This run uses the ASAP7 PDK with modified .lib files. The gates' delay, capacitance and power values were changed, so the results differ from those of the original ASAP7. The other PDK files (.lef, .gds, wire RC) are unchanged.

$ cat config.mk
export PLATFORM = asap7
export DESIGN_NAME = serial_parity_receiver
export DESIGN_NICKNAME = d
export VERILOG_FILES = /design/src/rtl/serial_parity_receiver_pkg.sv /design/src/rtl/xor2_nor_cell.sv /design/src/rtl/serial_parity_receiver.sv
export SDC_FILE = /design/constraint.sdc
export NUM_CORES = 1
export LEC_CHECK = 0
export BUFFER_PORTS_ARGS = -buffer_cell BUFx2_ASAP7_75t_R
export CAP_MARGIN = 25
export CORE_ASPECT_RATIO = 1.2
export CORE_MARGIN = 1
export CORE_UTILIZATION = 58
export CORNER = WC
export CTS_CLUSTER_DIAMETER = 20
export DETAILED_ROUTE_END_ITERATION = 16
export GPL_ROUTABILITY_DRIVEN = 0
export PLACE_DENSITY_LB_ADDON = 0.15
export SLEW_MARGIN = 20
export SYNTH_ARGS = -nofsm -noshare
export SYNTH_HDL_FRONTEND = slang
export SYNTH_SLANG_ARGS = --single-unit
export WC_NLDM_LIB_FILES = /design/modified/asap7sc7p5t_AO_RVT_SS_nldm_211120.lib /design/modified/asap7sc7p5t_INVBUF_RVT_SS_nldm_220122.lib /design/modified/asap7sc7p5t_OA_RVT_SS_nldm_211120.lib /design/modified/asap7sc7p5t_SIMPLE_RVT_SS_nldm_211120.lib /design/modified/asap7sc7p5t_SEQ_RVT_SS_nldm_220123.lib
$ cat constraint.sdc
# times in ps, capacitances in fF
create_clock -name clk -period 880 [get_ports clk]
set_input_delay 220 -clock clk [delete_from_list [all_inputs] [get_ports clk]]
set_output_delay 220 -clock clk [all_outputs]
set_load 0.5 [all_outputs]
$ cat src/rtl/serial_parity_receiver_pkg.sv
// Shared frame definitions for the XOR-parity serial link (receiver and transmitter).
package serial_parity_receiver_pkg;

  // Deframer FSM state encodings
  localparam logic [1:0] S_IDLE   = 2'd0;
  localparam logic [1:0] S_DATA   = 2'd1;
  localparam logic [1:0] S_PARITY = 2'd2;
  localparam logic [1:0] S_STOP   = 2'd3;

  // Frame bit-level constants
  localparam logic LINE_IDLE = 1'b1;
  localparam logic START_BIT = 1'b0;
  localparam logic STOP_BIT  = 1'b1;

  // Default frame geometry
  localparam int unsigned DEF_DATA_W = 8;

endpackage : serial_parity_receiver_pkg

$ cat src/rtl/xor2_nor_cell.sv
// Two-input XOR built only from NOR primitives: y = a ^ b.
module xor2_nor_cell (
  input  logic a,
  input  logic b,
  output logic y
);

  logic n_ab;
  logic n_a;
  logic n_b;
  logic xnor_ab;

  // Classic four-NOR XNOR followed by a NOR inverter
  nor u_nor_ab   (n_ab, a, b);
  nor u_nor_a    (n_a, a, n_ab);
  nor u_nor_b    (n_b, b, n_ab);
  nor u_nor_xnor (xnor_ab, n_a, n_b);
  nor u_nor_inv  (y, xnor_ab, xnor_ab);

endmodule : xor2_nor_cell

$ cat src/rtl/serial_parity_receiver.sv
// Deframes start / DATA_W data (LSB first) / parity / stop into words on a valid/ready port.
module serial_parity_receiver
  import serial_parity_receiver_pkg::*;
#(
  parameter int unsigned DATA_W     = DEF_DATA_W,
  parameter bit          PARITY_ODD = 1'b0
) (
  input  logic              clk,
  input  logic              rst_n,
  input  logic              bit_in,
  input  logic              bit_valid,
  output logic [DATA_W-1:0] data_out,
  output logic              out_valid,
  input  logic              out_ready,
  output logic              parity_err,
  output logic              frame_err,
  output logic              overrun
);

  localparam int unsigned CNT_W = $clog2(DATA_W + 1);

  logic [1:0]        state_q,      state_d;
  logic [CNT_W-1:0]  bit_cnt_q,    bit_cnt_d;
  logic              acc_q,        acc_d;
  logic [DATA_W-1:0] shreg_q,      shreg_d;
  logic              perr_q,       perr_d;
  logic [DATA_W-1:0] data_out_q,   data_out_d;
  logic              out_valid_q,  out_valid_d;
  logic              parity_err_q, parity_err_d;
  logic              frame_err_q,  frame_err_d;
  logic              overrun_q,    overrun_d;

  logic              acc_x;
  logic              complete_c;

  // Running parity term acc ^ bit_in, shared by the DATA update and the PARITY check
  xor2_nor_cell u_acc_xor (
    .a (acc_q),
    .b (bit_in),
    .y (acc_x)
  );

  // Next-state: frame FSM (advances only on bit_valid) and output-register/handshake control
  always_comb begin
    state_d      = state_q;
    bit_cnt_d    = bit_cnt_q;
    acc_d        = acc_q;
    shreg_d      = shreg_q;
    perr_d       = perr_q;
    data_out_d   = data_out_q;
    out_valid_d  = out_valid_q;
    parity_err_d = parity_err_q;
    frame_err_d  = frame_err_q;
    overrun_d    = overrun_q;
    complete_c   = 1'b0;

    if (bit_valid) begin
      case (state_q)
        S_IDLE: begin
          if (bit_in == START_BIT) begin
            state_d   = S_DATA;
            acc_d     = 1'b0;
            bit_cnt_d = '0;
          end
        end
        S_DATA: begin
          for (int unsigned i = 0; i < DATA_W; i++) begin
            if (bit_cnt_q == CNT_W'(i)) begin
              shreg_d[i] = bit_in;
            end
          end
          acc_d     = acc_x;
          bit_cnt_d = bit_cnt_q + CNT_W'(1);
          if (bit_cnt_q == CNT_W'(DATA_W - 1)) begin
            state_d = S_PARITY;
          end
        end
        S_PARITY: begin
          perr_d  = (acc_x != PARITY_ODD);
          state_d = S_STOP;
        end
        S_STOP: begin
          // Always return to IDLE; a 0 stop bit is only flagged, never resynced on
          complete_c = 1'b1;
          state_d    = S_IDLE;
        end
        default: begin
          state_d = S_IDLE;
        end
      endcase
    end

    if (complete_c) begin
      if (!out_valid_q || out_ready) begin
        // Output slot is free or being drained this cycle: load the new word
        data_out_d   = shreg_q;
        parity_err_d = perr_q;
        frame_err_d  = (bit_in != STOP_BIT);
        out_valid_d  = 1'b1;
      end else begin
        // Slot still held by an unaccepted word: drop the new one
        overrun_d = 1'b1;
      end
    end else if (out_valid_q && out_ready) begin
      out_valid_d = 1'b0;
      overrun_d   = 1'b0;
    end
  end

  // State and output registers with synchronous active-low reset
  always_ff @(posedge clk) begin
    if (!rst_n) begin
      state_q      <= S_IDLE;
      bit_cnt_q    <= '0;
      acc_q        <= 1'b0;
      shreg_q      <= '0;
      perr_q       <= 1'b0;
      data_out_q   <= '0;
      out_valid_q  <= 1'b0;
      parity_err_q <= 1'b0;
      frame_err_q  <= 1'b0;
      overrun_q    <= 1'b0;
    end else begin
      state_q      <= state_d;
      bit_cnt_q    <= bit_cnt_d;
      acc_q        <= acc_d;
      shreg_q      <= shreg_d;
      perr_q       <= perr_d;
      data_out_q   <= data_out_d;
      out_valid_q  <= out_valid_d;
      parity_err_q <= parity_err_d;
      frame_err_q  <= frame_err_d;
      overrun_q    <= overrun_d;
    end
  end

  assign data_out   = data_out_q;
  assign out_valid  = out_valid_q;
  assign parity_err = parity_err_q;
  assign frame_err  = frame_err_q;
  assign overrun    = overrun_q;

endmodule : serial_parity_receiver

$ cat asap7_excerpts/config.mk
# Excerpt of asap7/config.mk
# A value set with ?= is a default, which the design's own settings replace.
export DONT_USE_CELLS          = *x1p*_ASAP7* *xp*_ASAP7*
export DONT_USE_CELLS          += SDF* ICG*
export IO_PLACER_H             ?= M4
export IO_PLACER_V             ?= M5
export PLACE_DENSITY ?= 0.60
export MIN_ROUTING_LAYER       ?= M2
export MIN_CLK_ROUTING_LAYER   ?= M4
export MAX_ROUTING_LAYER       ?= M7
$ cat asap7_excerpts/tech.lef
# Excerpt of asap7/lef/asap7_tech_1x_201209.lef
LAYER M1
  TYPE ROUTING ;
  DIRECTION VERTICAL ;
  PITCH 0.036 ;
  WIDTH 0.018 ;
END M1
LAYER M2
  TYPE ROUTING ;
  DIRECTION HORIZONTAL ;
  WIDTH 0.018 ;
  PITCH 0.045 0.036 ;
END M2
LAYER M3
  TYPE ROUTING ;
  DIRECTION VERTICAL ;
  PITCH 0.036 ;
  WIDTH 0.018 ;
END M3
LAYER M4
  TYPE ROUTING ;
  DIRECTION HORIZONTAL ;
  PITCH 0.048 ;
  WIDTH 0.024 ;
END M4
LAYER M5
  TYPE ROUTING ;
  DIRECTION VERTICAL ;
  PITCH 0.048 ;
  WIDTH 0.024 ;
END M5
LAYER M6
  TYPE ROUTING ;
  DIRECTION HORIZONTAL ;
  PITCH 0.064 ;
  WIDTH 0.032 ;
END M6
LAYER M7
  TYPE ROUTING ;
  DIRECTION VERTICAL ;
  PITCH 0.064 ;
  WIDTH 0.032 ;
  TYPE ROUTING ;
  DIRECTION VERTICAL ;
END M7
# Excerpt of asap7/lef/asap7sc7p5t_28_R_1x_220121a.lef
SITE asap7sc7p5t
  CLASS CORE ;
  SIZE 0.054 BY 0.270 ;
END asap7sc7p5t
$ cat asap7_excerpts/setRC.tcl
# Excerpt of asap7/setRC.tcl
# Resistance in kohm and capacitance in fF, per um of wire. Final timing uses extracted values instead.
set_layer_rc -layer M2 -resistance 4.62311E-02 -capacitance 1.84542E-01
set_layer_rc -layer M3 -resistance 3.63251E-02 -capacitance 1.53955E-01
set_layer_rc -layer M4 -resistance 2.03083E-02 -capacitance 1.89434E-01
set_layer_rc -layer M5 -resistance 1.93005E-02 -capacitance 1.71593E-01
set_layer_rc -layer M6 -resistance 1.18619E-02 -capacitance 1.76146E-01
set_layer_rc -layer M7 -resistance 1.25311E-02 -capacitance 1.47030E-01
set_wire_rc -signal -resistance 3.23151E-02 -capacitance 1.73323E-01
set_wire_rc -clock -resistance 5.13971E-02 -capacitance 1.44549E-01
$ cat asap7_excerpts/modified/cells.lib
/* Modified .lib (not the original ASAP7 values) */
/* An excerpt, not the whole library; the values are the modified ones that the flow read. Cells:
   for some kinds of gate, the type with the most total area after synthesis. It also covers part of
   the worst setup path after layout. Delay tables are given for some arcs of that path, cut to the
   rows and columns near its slews and loads. Where several tables fit an arc's edges, the slowest
   sets its delay; tables that set no delay on this path are left out. The other tables are samples,
   cut to their first index points. All files have the units and conditions of the first. Other
   cells, attributes and tables are omitted. */
/* /design/modified/asap7sc7p5t_AO_RVT_SS_nldm_211120.lib (modified) */
library (asap7sc7p5t_AO_RVT_SS_nldm_211120) {
  delay_model : table_lookup;
  capacitive_load_unit (1,ff);
  leakage_power_unit : "1pW";
  time_unit : "1ps";
  voltage_unit : "1V";
  nom_voltage : 0.63;
  lu_table_template (delay_template_7x7_x1) {
    variable_1 : input_net_transition;
    variable_2 : total_output_net_capacitance;
  }
  cell (AO21x1_ASAP7_75t_R) {
    area : 0.08748;
    leakage_power () {
      value : 781.829;
    }
    pin (Y) {
      direction : output;
      function : "(A1 * A2) + (B)";
      max_capacitance : 46.08;
      timing () {
        related_pin : "A1";
        timing_sense : positive_unate;
        timing_type : combinational;
        cell_rise (delay_template_7x7_x1) {
          index_1 ("5, 10");
          index_2 ("0.72, 1.44, 2.88");
          values ( \
            "35.5691, 43.1379, 57.0827", \
            "37.3893, 44.9626, 58.9054" \
          );
        }
      }
    }
    pin (A1) {
      direction : input;
      capacitance : 0.715163;
      rise_capacitance : 0.715163;
      fall_capacitance : 0.704813;
    }
    pin (A2) {
      direction : input;
      capacitance : 0.73427;
      rise_capacitance : 0.733939;
      fall_capacitance : 0.73427;
    }
    pin (B) {
      direction : input;
      capacitance : 0.735506;
      rise_capacitance : 0.730224;
      fall_capacitance : 0.735506;
    }
  }
}
/* /design/modified/asap7sc7p5t_INVBUF_RVT_SS_nldm_220122.lib (modified) */
library (asap7sc7p5t_INVBUF_RVT_SS_nldm_211120) {
  lu_table_template (delay_template_7x7_x1) {
    variable_1 : input_net_transition;
    variable_2 : total_output_net_capacitance;
  }
  power_lut_template (power_template_7x7_x1) {
    variable_1 : input_transition_time;
    variable_2 : total_output_net_capacitance;
  }
  cell (BUFx2_ASAP7_75t_R) {
    area : 0.0729;
    leakage_power () {
      value : 905.232;
    }
    pin (Y) {
      direction : output;
      function : "A";
      max_capacitance : 92.16;
      timing () {
        related_pin : "A";
        timing_sense : positive_unate;
        timing_type : combinational;
        cell_rise (delay_template_7x7_x1) {
          index_1 ("5, 10, 20");
          index_2 ("1.44, 2.88, 5.76");
          values ( \
            "27.8241, 33.8635, 44.8766", \
            "29.9868, 36.0532, 46.953", \
            "34.0826, 40.0943, 51.1175" \
          );
        }
      }
      internal_power () {
        related_pin : "A";
        rise_power (power_template_7x7_x1) {
          index_1 ("5, 10, 20");
          index_2 ("1.44, 2.88, 5.76");
          values ( \
            "0.115025, 0.120264, 0.124364", \
            "0.113434, 0.118498, 0.122642", \
            "0.109936, 0.114227, 0.118601" \
          );
        }
      }
    }
    pin (A) {
      direction : input;
      capacitance : 0.74962;
      rise_capacitance : 0.74962;
      fall_capacitance : 0.749435;
    }
  }
  cell (INVx1_ASAP7_75t_R) {
    area : 0.04374;
    leakage_power () {
      value : 318.221;
    }
    pin (Y) {
      direction : output;
      function : "!A";
      max_capacitance : 46.08;
      timing () {
        related_pin : "A";
        timing_sense : negative_unate;
        timing_type : combinational;
        cell_rise (delay_template_7x7_x1) {
          index_1 ("5, 10");
          index_2 ("0.72, 1.44, 2.88");
          values ( \
            "15.0034, 22.0812, 36.0568", \
            "17.6753, 24.8019, 38.7936" \
          );
        }
      }
    }
    pin (A) {
      direction : input;
      capacitance : 0.648218;
      rise_capacitance : 0.648218;
      fall_capacitance : 0.647485;
    }
  }
}
/* /design/modified/asap7sc7p5t_OA_RVT_SS_nldm_211120.lib (modified) */
library (asap7sc7p5t_OA_RVT_SS_nldm_211120) {
  lu_table_template (delay_template_7x7_x1) {
    variable_1 : input_net_transition;
    variable_2 : total_output_net_capacitance;
  }
  power_lut_template (power_template_7x7_x1) {
    variable_1 : input_transition_time;
    variable_2 : total_output_net_capacitance;
  }
  cell (OA211x2_ASAP7_75t_R) {
    area : 0.11664;
    leakage_power () {
      value : 897.888;
    }
    pin (Y) {
      direction : output;
      function : "(A1 * B * C) + (A2 * B * C)";
      max_capacitance : 92.16;
      timing () {
        related_pin : "B";
        timing_sense : positive_unate;
        timing_type : combinational;
        when : "(A1 * !A2 * C)";
        cell_rise (delay_template_7x7_x1) {
          index_1 ("20, 40, 80");
          index_2 ("1.44, 2.88");
          values ( \
            "81.9419, 94.387", \
            "91.8422, 104.249", \
            "108.753, 121.329" \
          );
        }
      }
      internal_power () {
        related_pin : "C";
        when : "(!A1 * A2 * B)";
        rise_power (power_template_7x7_x1) {
          index_1 ("5, 10, 20");
          index_2 ("1.44, 2.88, 5.76");
          values ( \
            "0.0951746, 0.0976688, 0.101215", \
            "0.0947272, 0.0972286, 0.100808", \
            "0.0939391, 0.0966392, 0.100168" \
          );
        }
      }
    }
    pin (A1) {
      direction : input;
      capacitance : 0.461568;
      rise_capacitance : 0.459055;
      fall_capacitance : 0.461568;
    }
    pin (A2) {
      direction : input;
      capacitance : 0.491031;
      rise_capacitance : 0.491031;
      fall_capacitance : 0.490572;
    }
    pin (B) {
      direction : input;
      capacitance : 0.372241;
      rise_capacitance : 0.372241;
      fall_capacitance : 0.367134;
    }
    pin (C) {
      direction : input;
      capacitance : 0.382659;
      rise_capacitance : 0.382659;
      fall_capacitance : 0.375634;
    }
  }
}
/* /design/modified/asap7sc7p5t_SIMPLE_RVT_SS_nldm_211120.lib (modified) */
library (asap7sc7p5t_SIMPLE_RVT_SS_nldm_211120) {
  lu_table_template (delay_template_7x7_x1) {
    variable_1 : input_net_transition;
    variable_2 : total_output_net_capacitance;
  }
  cell (AND3x1_ASAP7_75t_R) {
    area : 0.08748;
    leakage_power () {
      value : 648.354;
    }
    pin (Y) {
      direction : output;
      function : "(A * B * C)";
      max_capacitance : 46.08;
      timing () {
        related_pin : "A";
        timing_sense : positive_unate;
        timing_type : combinational;
        cell_rise (delay_template_7x7_x1) {
          index_1 ("5, 10, 20");
          index_2 ("0.72, 1.44");
          values ( \
            "38.8356, 45.9004", \
            "40.3015, 47.3246", \
            "43.6618, 50.7055" \
          );
        }
      }
    }
    pin (A) {
      direction : input;
      capacitance : 0.680348;
      rise_capacitance : 0.678337;
      fall_capacitance : 0.680348;
    }
    pin (B) {
      direction : input;
      capacitance : 0.633805;
      rise_capacitance : 0.633805;
      fall_capacitance : 0.62246;
    }
    pin (C) {
      direction : input;
      capacitance : 0.632825;
      rise_capacitance : 0.632825;
      fall_capacitance : 0.619288;
    }
  }
  cell (NAND2x1_ASAP7_75t_R) {
    area : 0.08748;
    leakage_power () {
      value : 805.721;
    }
    pin (Y) {
      direction : output;
      function : "(!A) + (!B)";
      max_capacitance : 46.08;
      timing () {
        related_pin : "B";
        timing_sense : negative_unate;
        timing_type : combinational;
        cell_rise (delay_template_7x7_x1) {
          index_1 ("160, 320");
          index_2 ("0.72, 1.44, 2.88");
          values ( \
            "55.7171, 71.6522, 96.57", \
            "76.2692, 97.1739, 130.604" \
          );
        }
      }
    }
    pin (A) {
      direction : input;
      capacitance : 1.05438;
      rise_capacitance : 1.05438;
      fall_capacitance : 1.01736;
    }
    pin (B) {
      direction : input;
      capacitance : 1.05387;
      rise_capacitance : 1.05376;
      fall_capacitance : 1.05387;
    }
  }
  cell (NOR2x1_ASAP7_75t_R) {
    area : 0.08748;
    leakage_power () {
      value : 689.79;
    }
    pin (Y) {
      direction : output;
      function : "(!A * !B)";
      max_capacitance : 46.08;
      timing () {
        related_pin : "A";
        timing_sense : negative_unate;
        timing_type : combinational;
        cell_rise (delay_template_7x7_x1) {
          index_1 ("5, 10, 20");
          index_2 ("0.72, 1.44");
          values ( \
            "15.7575, 21.0121", \
            "17.6018, 22.8954", \
            "20.7945, 26.1276" \
          );
        }
      }
    }
    pin (A) {
      direction : input;
      capacitance : 1.32569;
      rise_capacitance : 1.28746;
      fall_capacitance : 1.32569;
    }
    pin (B) {
      direction : input;
      capacitance : 1.34747;
      rise_capacitance : 1.34747;
      fall_capacitance : 1.34504;
    }
  }
  cell (OR4x1_ASAP7_75t_R) {
    area : 0.10206;
    leakage_power () {
      value : 650.759;
    }
    pin (Y) {
      direction : output;
      function : "(A) + (B) + (C) + (D)";
      max_capacitance : 46.08;
    }
    pin (A) {
      direction : input;
      capacitance : 0.642626;
      rise_capacitance : 0.642626;
      fall_capacitance : 0.639357;
    }
    pin (B) {
      direction : input;
      capacitance : 0.591461;
      rise_capacitance : 0.584038;
      fall_capacitance : 0.591461;
    }
    pin (C) {
      direction : input;
      capacitance : 0.586789;
      rise_capacitance : 0.577619;
      fall_capacitance : 0.586789;
    }
    pin (D) {
      direction : input;
      capacitance : 0.608937;
      rise_capacitance : 0.597738;
      fall_capacitance : 0.608937;
    }
  }
  cell (OR4x2_ASAP7_75t_R) {
    area : 0.11664;
    pin (Y) {
      direction : output;
      function : "(A) + (B) + (C) + (D)";
      max_capacitance : 92.16;
      timing () {
        related_pin : "A";
        timing_sense : positive_unate;
        timing_type : combinational;
        cell_fall (delay_template_7x7_x1) {
          index_1 ("80, 160, 320");
          index_2 ("11.52, 23.04, 46.08");
          values ( \
            "194.42, 245.575, 339.637", \
            "224.665, 276.296, 370.463", \
            "268.007, 320.709, 415.374" \
          );
        }
      }
    }
    pin (A) {
      direction : input;
      capacitance : 0.64079;
      rise_capacitance : 0.64079;
      fall_capacitance : 0.637465;
    }
    pin (B) {
      direction : input;
      capacitance : 0.589011;
      rise_capacitance : 0.582325;
      fall_capacitance : 0.589011;
    }
    pin (C) {
      direction : input;
      capacitance : 0.586259;
      rise_capacitance : 0.578375;
      fall_capacitance : 0.586259;
    }
    pin (D) {
      direction : input;
      capacitance : 0.607011;
      rise_capacitance : 0.59617;
      fall_capacitance : 0.607011;
    }
  }
  cell (XOR2x2_ASAP7_75t_R) {
    area : 0.16038;
    leakage_power () {
      value : 2073.66;
    }
    pin (Y) {
      direction : output;
      function : "(A * !B) + (!A * B)";
      max_capacitance : 92.16;
      timing () {
        related_pin : "A";
        timing_sense : positive_unate;
        timing_type : combinational;
        when : "!B";
        cell_rise (delay_template_7x7_x1) {
          index_1 ("5, 10");
          index_2 ("1.44, 2.88, 5.76");
          values ( \
            "39.1999, 46.4454, 58.9293", \
            "40.9284, 48.1584, 60.6335" \
          );
        }
      }
    }
    pin (A) {
      direction : input;
      capacitance : 0.881145;
      rise_capacitance : 0.814847;
      fall_capacitance : 0.881145;
    }
    pin (B) {
      direction : input;
      capacitance : 0.937202;
      rise_capacitance : 0.937202;
      fall_capacitance : 0.928878;
    }
  }
}
/* /design/modified/asap7sc7p5t_SEQ_RVT_SS_nldm_220123.lib (modified) */
library (asap7sc7p5t_SEQ_RVT_SS_nldm_220123) {
  lu_table_template (delay_template_7x7) {
    variable_1 : input_net_transition;
    variable_2 : total_output_net_capacitance;
  }
  power_lut_template (passive_power_template_7x1) {
    variable_1 : input_transition_time;
  }
  cell (DFFHQNx1_ASAP7_75t_R) {
    area : 0.2916;
    leakage_power () {
      value : 2550.07;
    }
    pin (QN) {
      direction : output;
      function : "IQN";
      max_capacitance : 46.08;
      timing () {
        related_pin : "CLK";
        timing_sense : non_unate;
        timing_type : rising_edge;
        cell_fall (delay_template_7x7) {
          index_1 ("40, 80, 160");
          index_2 ("5.76, 11.52");
          values ( \
            "204.367, 256.775", \
            "222.214, 274.64", \
            "247.279, 299.764" \
          );
        }
      }
    }
    pin (CLK) {
      direction : input;
      capacitance : 0.647625;
      rise_capacitance : 0.647522;
      fall_capacitance : 0.647625;
      internal_power () {
        when : "(!D * !QN)";
        fall_power (passive_power_template_7x1) {
          index_1 ("5, 10");
          values ( \
            "0.473867, 0.471659" \
          );
        }
      }
    }
    pin (D) {
      direction : input;
      capacitance : 0.760853;
      rise_capacitance : 0.760853;
      fall_capacitance : 0.752053;
    }
    ff (IQN,IQNN) {
      clocked_on : "CLK";
      next_state : "!D";
    }
  }
}
(results with the modified .lib)
## Word level (Yosys, flattened, before mapping)

Index checks and enable logic that the tools add are counted.

| storage, ports and cells | value |
|---|---|
| register bits | 28 |
| output and inout port bits | 12 |

| operators by class | value |
|---|---|
| $add $sub $neg | 1 |
| equality and inequality tests | 14 |
| mux-type cells | 14 |
| bitwise gates (word level) | 8 |
| reduce and logical (&&, ||, !) cells | 21 |

Operators by type and width:

| kind | count |
|---|---|
| $reduce_and A3 Y1 | 10 |
| $eq A4 B3 Y1 const B | 4 |
| $eq A4 B2 Y1 const B | 2 |
| $mux W1 | 8 |
| $pmux W2 S4 | 1 |
| $pmux W4 S2 | 1 |
| $reduce_and A2 Y1 | 4 |
| $ne A2 B2 Y1 const B | 3 |
| $add A4 B1 Y4 const B | 1 |
| $eq A2 B2 Y1 const B | 2 |
| $eq A4 B1 Y1 const B | 1 |
| $logic_not A4 Y1 | 1 |
| $mux W2 | 2 |
| $mux W4 | 1 |
| $not A1 Y1 | 4 |
| $or A1 B1 Y1 | 4 |
| $reduce_bool A2 Y1 | 2 |
| $eq A2 B1 Y1 const B | 1 |
| $logic_not A2 Y1 | 1 |
| $ne A2 B1 Y1 const B | 1 |
| $pmux W1 S2 | 1 |
| $logic_and A1 B1 Y1 | 1 |
| $logic_not A1 Y1 | 1 |
| $logic_or A1 B1 Y1 | 1 |

## Longest topological paths before layout

| logic depth | value |
|---|---|
| depth after elaboration | 6 |
| mapped depth | 6 |

## By module

From an unflattened synthesis, not the netlist that was laid out.

| second synthesis, totals | value |
|---|---|
| cell total of the unflattened synthesis | 174 |
| area total of the unflattened synthesis | 20.543 sq um |

By module, submodules not included:

| module | times used | cells each | area each (sq um) | sequential area each (sq um) |
|---|---|---|---|---|
| serial_parity_receiver | 1 | 173 | 20.368 | 8.165 |
| xor2_nor_cell | 1 | 1 | 0.175 | 0.000 |

## Least setup slack after synthesis

No wires, ideal clock.

| timing path | value |
|---|---|
| kind | reg2reg |
| start point | reg state_q[1] |
| end point | reg shreg_q[6] |
| arrival time | 631.4 ps |
| slack | 233.4 ps |
| cell stages (with the launch flop) | 6 |
| path buffers | 1 |
| path through | DFFHQNx1 -> NAND2x2 -> OR4x1 -> OR4x1 -> OA211x2 -> BUFx3 |

| on the way | value |
|---|---|
| longest elaborated chain between the ends | 2 |

Ends and longest elaborated chain:

| what | line | source |
|---|---|---|
| start, declared | serial_parity_receiver.sv:22 | `logic [1:0] state_q, state_d;` |
| start signal, assigned | serial_parity_receiver.sv:124 | `state_q <= state_d;` |
| $eq A2 B1 Y1 | serial_parity_receiver.sv:58 | `case (state_q)` |
| $reduce_and A3 Y1 (no line) | - |  |
| end signal, assigned | serial_parity_receiver.sv:127 | `shreg_q <= shreg_d;` |
| end, declared | serial_parity_receiver.sv:25 | `logic [DATA_W-1:0] shreg_q, shreg_d;` |

Every way passes these cells.
A chain may end at the register's enable or synchronous reset.

## Final worst setup path

| timing path | value |
|---|---|
| start point | reg state_q[1] |
| end point | reg data_out_q[2], in the netlist data_out[2] |

| on the way | value |
|---|---|
| longest elaborated chain between the ends | 4 |

Ends and longest elaborated chain:

| what | line | source |
|---|---|---|
| $eq A2 B2 Y1 | serial_parity_receiver.sv:58 |  |
| $mux W1 | serial_parity_receiver.sv:58 |  |
| $mux W1 | serial_parity_receiver.sv:57 | `if (bit_valid) begin` |
| $reduce_and A2 Y1 (no line) | - |  |
| end signal, assigned | serial_parity_receiver.sv:129 | `data_out_q <= data_out_d;` |
| end, declared | serial_parity_receiver.sv:27 | `logic [DATA_W-1:0] data_out_q, data_out_d;` |

Every way passes these cells.

## Use of the excerpt's cells after synthesis

Instances and area:

| cell type | count | area of all instances (sq um) |
|---|---|---|
| DFFHQNx1 | 28 | 8.165 |
| OA211x2 | 19 | 2.216 |
| BUFx2 | 22 | 1.604 |
| INVx1 | 28 | 1.225 |
| NAND2x1 | 13 | 1.137 |
| OR4x1 | 7 | 0.714 |
| AND3x1 | 7 | 0.612 |
| AO21x1 | 3 | 0.262 |
| NOR2x1 | 3 | 0.262 |
| OR4x2 | 2 | 0.233 |
| XOR2x2 | 1 | 0.160 |
| types not in the excerpt (15) | 38 | 3.937 |
| total | 171 | 20.529 |

## Cell delays on the worst setup path of the routed design

With extracted wires. A load is pins plus wire; the timer also models wire resistance, so a delay can differ from the table's value at that load.

| start of the path | value |
|---|---|
| kind | reg2reg |
| launch clock arrival | 101.3 ps |

Arc by arc:

| cell type | timing arc | transitions | input wire delay (ps) | slew at the input (ps) | fanout | load capacitance (fF) | cell delay (ps) | output arrival (ps) |
|---|---|---|---|---|---|---|---|---|
| DFFHQNx1 | CLK->QN | rise->fall | 0.0 | 105.4 | 8 | 7.48 | 245.1 | 346.4 |
| OR4x2 | A->Y | fall->fall | 0.8 | 170.7 | 20 | 17.63 | 252.7 | 599.9 |
| NAND2x1 | B->Y | fall->rise | 4.5 | 193.0 | 1 | 0.57 | 56.5 | 660.8 |
| OA211x2 | B->Y | rise->rise | 0.1 | 66.3 | 1 | 0.92 | 98.5 | 759.3 |

| end of the path | value |
|---|---|
| arrival time | 759.4 ps |
| required time | 949.4 ps |
| slack | 189.9 ps |

(results with the modified .lib)
==> flow_summary_export.csv <==
group,metric,value,unit
placement,io_buffers,16,
critical_path,startpoint,"state_q[1]",
synthesis,synth_comb_area_leader,"simple AND/OR/NAND/NOR gates",
sta,timing.setup.tns,0,ps
die,pin_count,17,
clock_network,cts.path.max_buffers,2,
layout,nets,173,
critical_path,crit_fanout,20,
synthesis,syn_area_per_cell,0.120,um2
route,vias,1327,
layout,drive_gt1_share,37.7,%
critical_path,startpoint_type,"flop",
route,drtIter0Drc,49,
sta,worst_pin_slew,226,ps
critical_path,r2r_slack,190,ps
power_and_ir_drop,leakagePower,162,nW
sta,finalHoldViolCount,0,
flow_run,maxCapViolCount,0,
power_and_ir_drop,vdd_drop_max,0.00159,V
global_route,grt_usage,6.15,%
worst_hold_path,hold_path_class,"input port to flop",
clock_network,cts-root-buf,"BUFx2",
synthesis,yosysWarnings,1,
critical_path,crit_path_top_delay_cell,"OR4x2",
placement,place_area,21.2,um2
critical_path,critPathCaptureType,"flop",
route,m2Wirelength,130,um
sta,fmax,1450,MHz
power_and_ir_drop,powerDensity,2310,nW/um2
clock_network,cts_buffers,3,
critical_path,worstRegToRegCells,3,
die,fp.dieW,7.43,um
global_route,grt_max_degree,31,
worst_hold_path,holdPathStages,2,
route,drc,0,
route,wl_m3,146,um
sta,maxSlewViolCount,0,
clock_network,post_cts.repair.setup_buffers,0,
global_route,grt_pass1_vias,1202,
critical_path,cp.arrival,759,ps
worst_hold_path,whs_endpoint,"shreg_q[3]",
route,wl_m4,18,um
sta,finalWorstSetupSlack,190,ps
sta,layout_min_cycle_time,690,ps
clock_network,clk_pin_slew_worst_paths,106,ps
critical_path,timing.rr.end,"data_out[2]",
synthesis,ys_seq_area_share,39.8,%
sta,rsz0062_at_grt,"no",
critical_path,crit_buf_inv,0,
sta,whs,168,ps
route,wl_per_cell,1.44,um
layout,syn2layout_area_growth,4.76,%
synthesis,synthXorXnorAreaFrac,0.781,%
sta,min_period_over_period,78.4,%
sta,setup_viol,0,
critical_path,cp_top_family,"simple AND/OR/NAND/NOR gates",
synthesis,syn_inst,171,
status,status,"complete, no violations",
clock_network,postCtsHoldBufs,0,
critical_path,cpPeakStageDelay,253,ps
global_route,grt_pass1_wl,526,um
clock_network,htree_levels,1,
clock_network,clkLatencyLatePin,103,ps
clock_network,cts.sinks,28,
route,drt_first_pass_iters,2,
layout,final_area,21.5,um2
placement,post-place-ws,132,ps
clock_network,cts_resized,0,
route,routed_wl,306,um
die,die-area,63.3,um2
synthesis,synth_compound_area_share,21.5,%
synthesis,ys_ff_latch,28,
synthesis,syn_nets,176,
worst_hold_path,min-delay-start,"rst_n",
die,die_h,8.52,um
die,rows,23,
synthesis,synth-simple-area-share,21.9,%
global_route,grt.overflow.total,0,
placement,hpwl,220,um
clock_network,cts_tree,"built",
die,core,33.5,um2
route,vias_per_cell,6.23,
critical_path,critPathKind,"flop to flop",
synthesis,synthAdderAreaFrac,0,%
layout,antennaDiodeCount,0,
synthesis,syn-cell-area,20.5,um2
critical_path,required,949,ps
die,initial_utilization,61.2,%
critical_path,r2r_start,"state_q[1]",
sta,clock_skew,12.8,ps
critical_path,crit_path_cell_trace,"OR4x2 > NAND2x1 > OA211x2",
sta,slew_headroom,29.3,%
route,ant_nets,0,
synthesis,yosysUniqueCellTypes,26,
-- placed cells by master (no fill, tap or decap), drive strengths merged, types with 2 or more instances in the layout --
master	Yosys	final
AO21	3	3
OR3	4	4
OR4	9	9
DFFHQN	28	28
INV	30	31
OA211	19	19
OR5	2	2
BUF	26	21
AND3	7	7
OA21	12	12
NOR2	3	3
OAI21	3	3
AND5	4	4
NAND2	14	14
-- per-layer routing --
layer / global-route usage, % / share of wire (%)
M7: 0 / 0
M3: 11.9 / 48
M2: 14.5 / 42
M4: 1.40 / 5.9
M5: 1.98 / 3.3
M6: 0 / 0
-- synth_stat cells, drive strengths merged --
| cell type | instances | area, um2 |
|---|---|---|
| AND2 | 1 | 0.0875 |
| AND3 | 7 | 0.612 |
| AND4 | 1 | 0.117 |
| AND5 | 4 | 0.467 |
| AO21 | 3 | 0.262 |
| AO22 | 1 | 0.131 |
| AO32 | 1 | 0.117 |
| AOI21 | 1 | 0.117 |
| BUF | 26 | 1.95 |
| DFFHQN | 28 | 8.16 |
| INV | 30 | 1.34 |
| NAND2 | 14 | 1.28 |
| NOR2 | 3 | 0.262 |
| OA21 | 12 | 1.22 |
| OA211 | 19 | 2.22 |
| OAI21 | 3 | 0.350 |
| OR2 | 1 | 0.117 |
| OR3 | 4 | 0.350 |
| OR4 | 9 | 0.948 |
| OR5 | 2 | 0.248 |
| XOR2 | 1 | 0.160 |
-- cell families after synthesis --
| kind of cell | after synthesis |
|---|---|
| compound gates | 40 |
| xor+xnor | 1 |
| flops | 28 |
| buf+inv | 56 |
| simple gates | 46 |
-- where the power goes --
group | switching (W) | leakage [nW] | internal (W)
clock network | 0.0000114 | 1.68 | 0.00000266
logic | 0.00000246 | 103 | 0.00000119
registers | 0.000000232 | 57.2 | 0.0000315
-- worst max-delay path by stage --
| stage | slack, ps | end | cells past startpoint |
|---|---|---|---|
| CTS | 193 | data_out[0] | 3 |
| finish | 190 | data_out[2] | 3 |
| global placement | 142 | data_out[1] | 5 |
| detailed placement | 132 | data_out[0] | 5 |
| global route | 173 | data_out[0] | 3 |
| floorplan | 233 | shreg_q[6] | 5 |
-- final cells by class --
cell class | count | area [um2]
clock buffer | 3 | 0.219
clock inverter | 1 | 0.0583
fill | 192 | 12.0
inverter | 30 | 1.34
multi-input combinational | 87 | 9.07
sequential | 28 | 8.16
tap | 46 | 1.34
timing repair buffer | 18 | 1.31
-- worst register-to-register path: cells and delay by family (launching register included) --
| kind | cells | stage delay, ps |
|---|---|---|
| simple gates | 2 | 314 |
| flops | 1 | 245 |
| compound gates | 1 | 99 |
-- stage by stage --
step	total power, W	instances	util [%]
2_1_floorplan	0.0000361	171	-
3_3_place_gp	0.0000366	209	63.3
3_5_place_dp	0.0000366	209	63.3
4_1_cts	0.0000498	213	64.1
5_1_grt	0.0000511	213	64.1
6_report	0.0000496	213	64.1
-- state kept, by name, indices dropped and copies added (netlist names) --
name        flops
data_out        8
shreg_q         8
bit_cnt_q       4
state_q         2
acc_q           1
frame_err       1
out_valid       1
overrun         1
parity_err      1
perr_q          1
(Power assumes the default switching activity.)
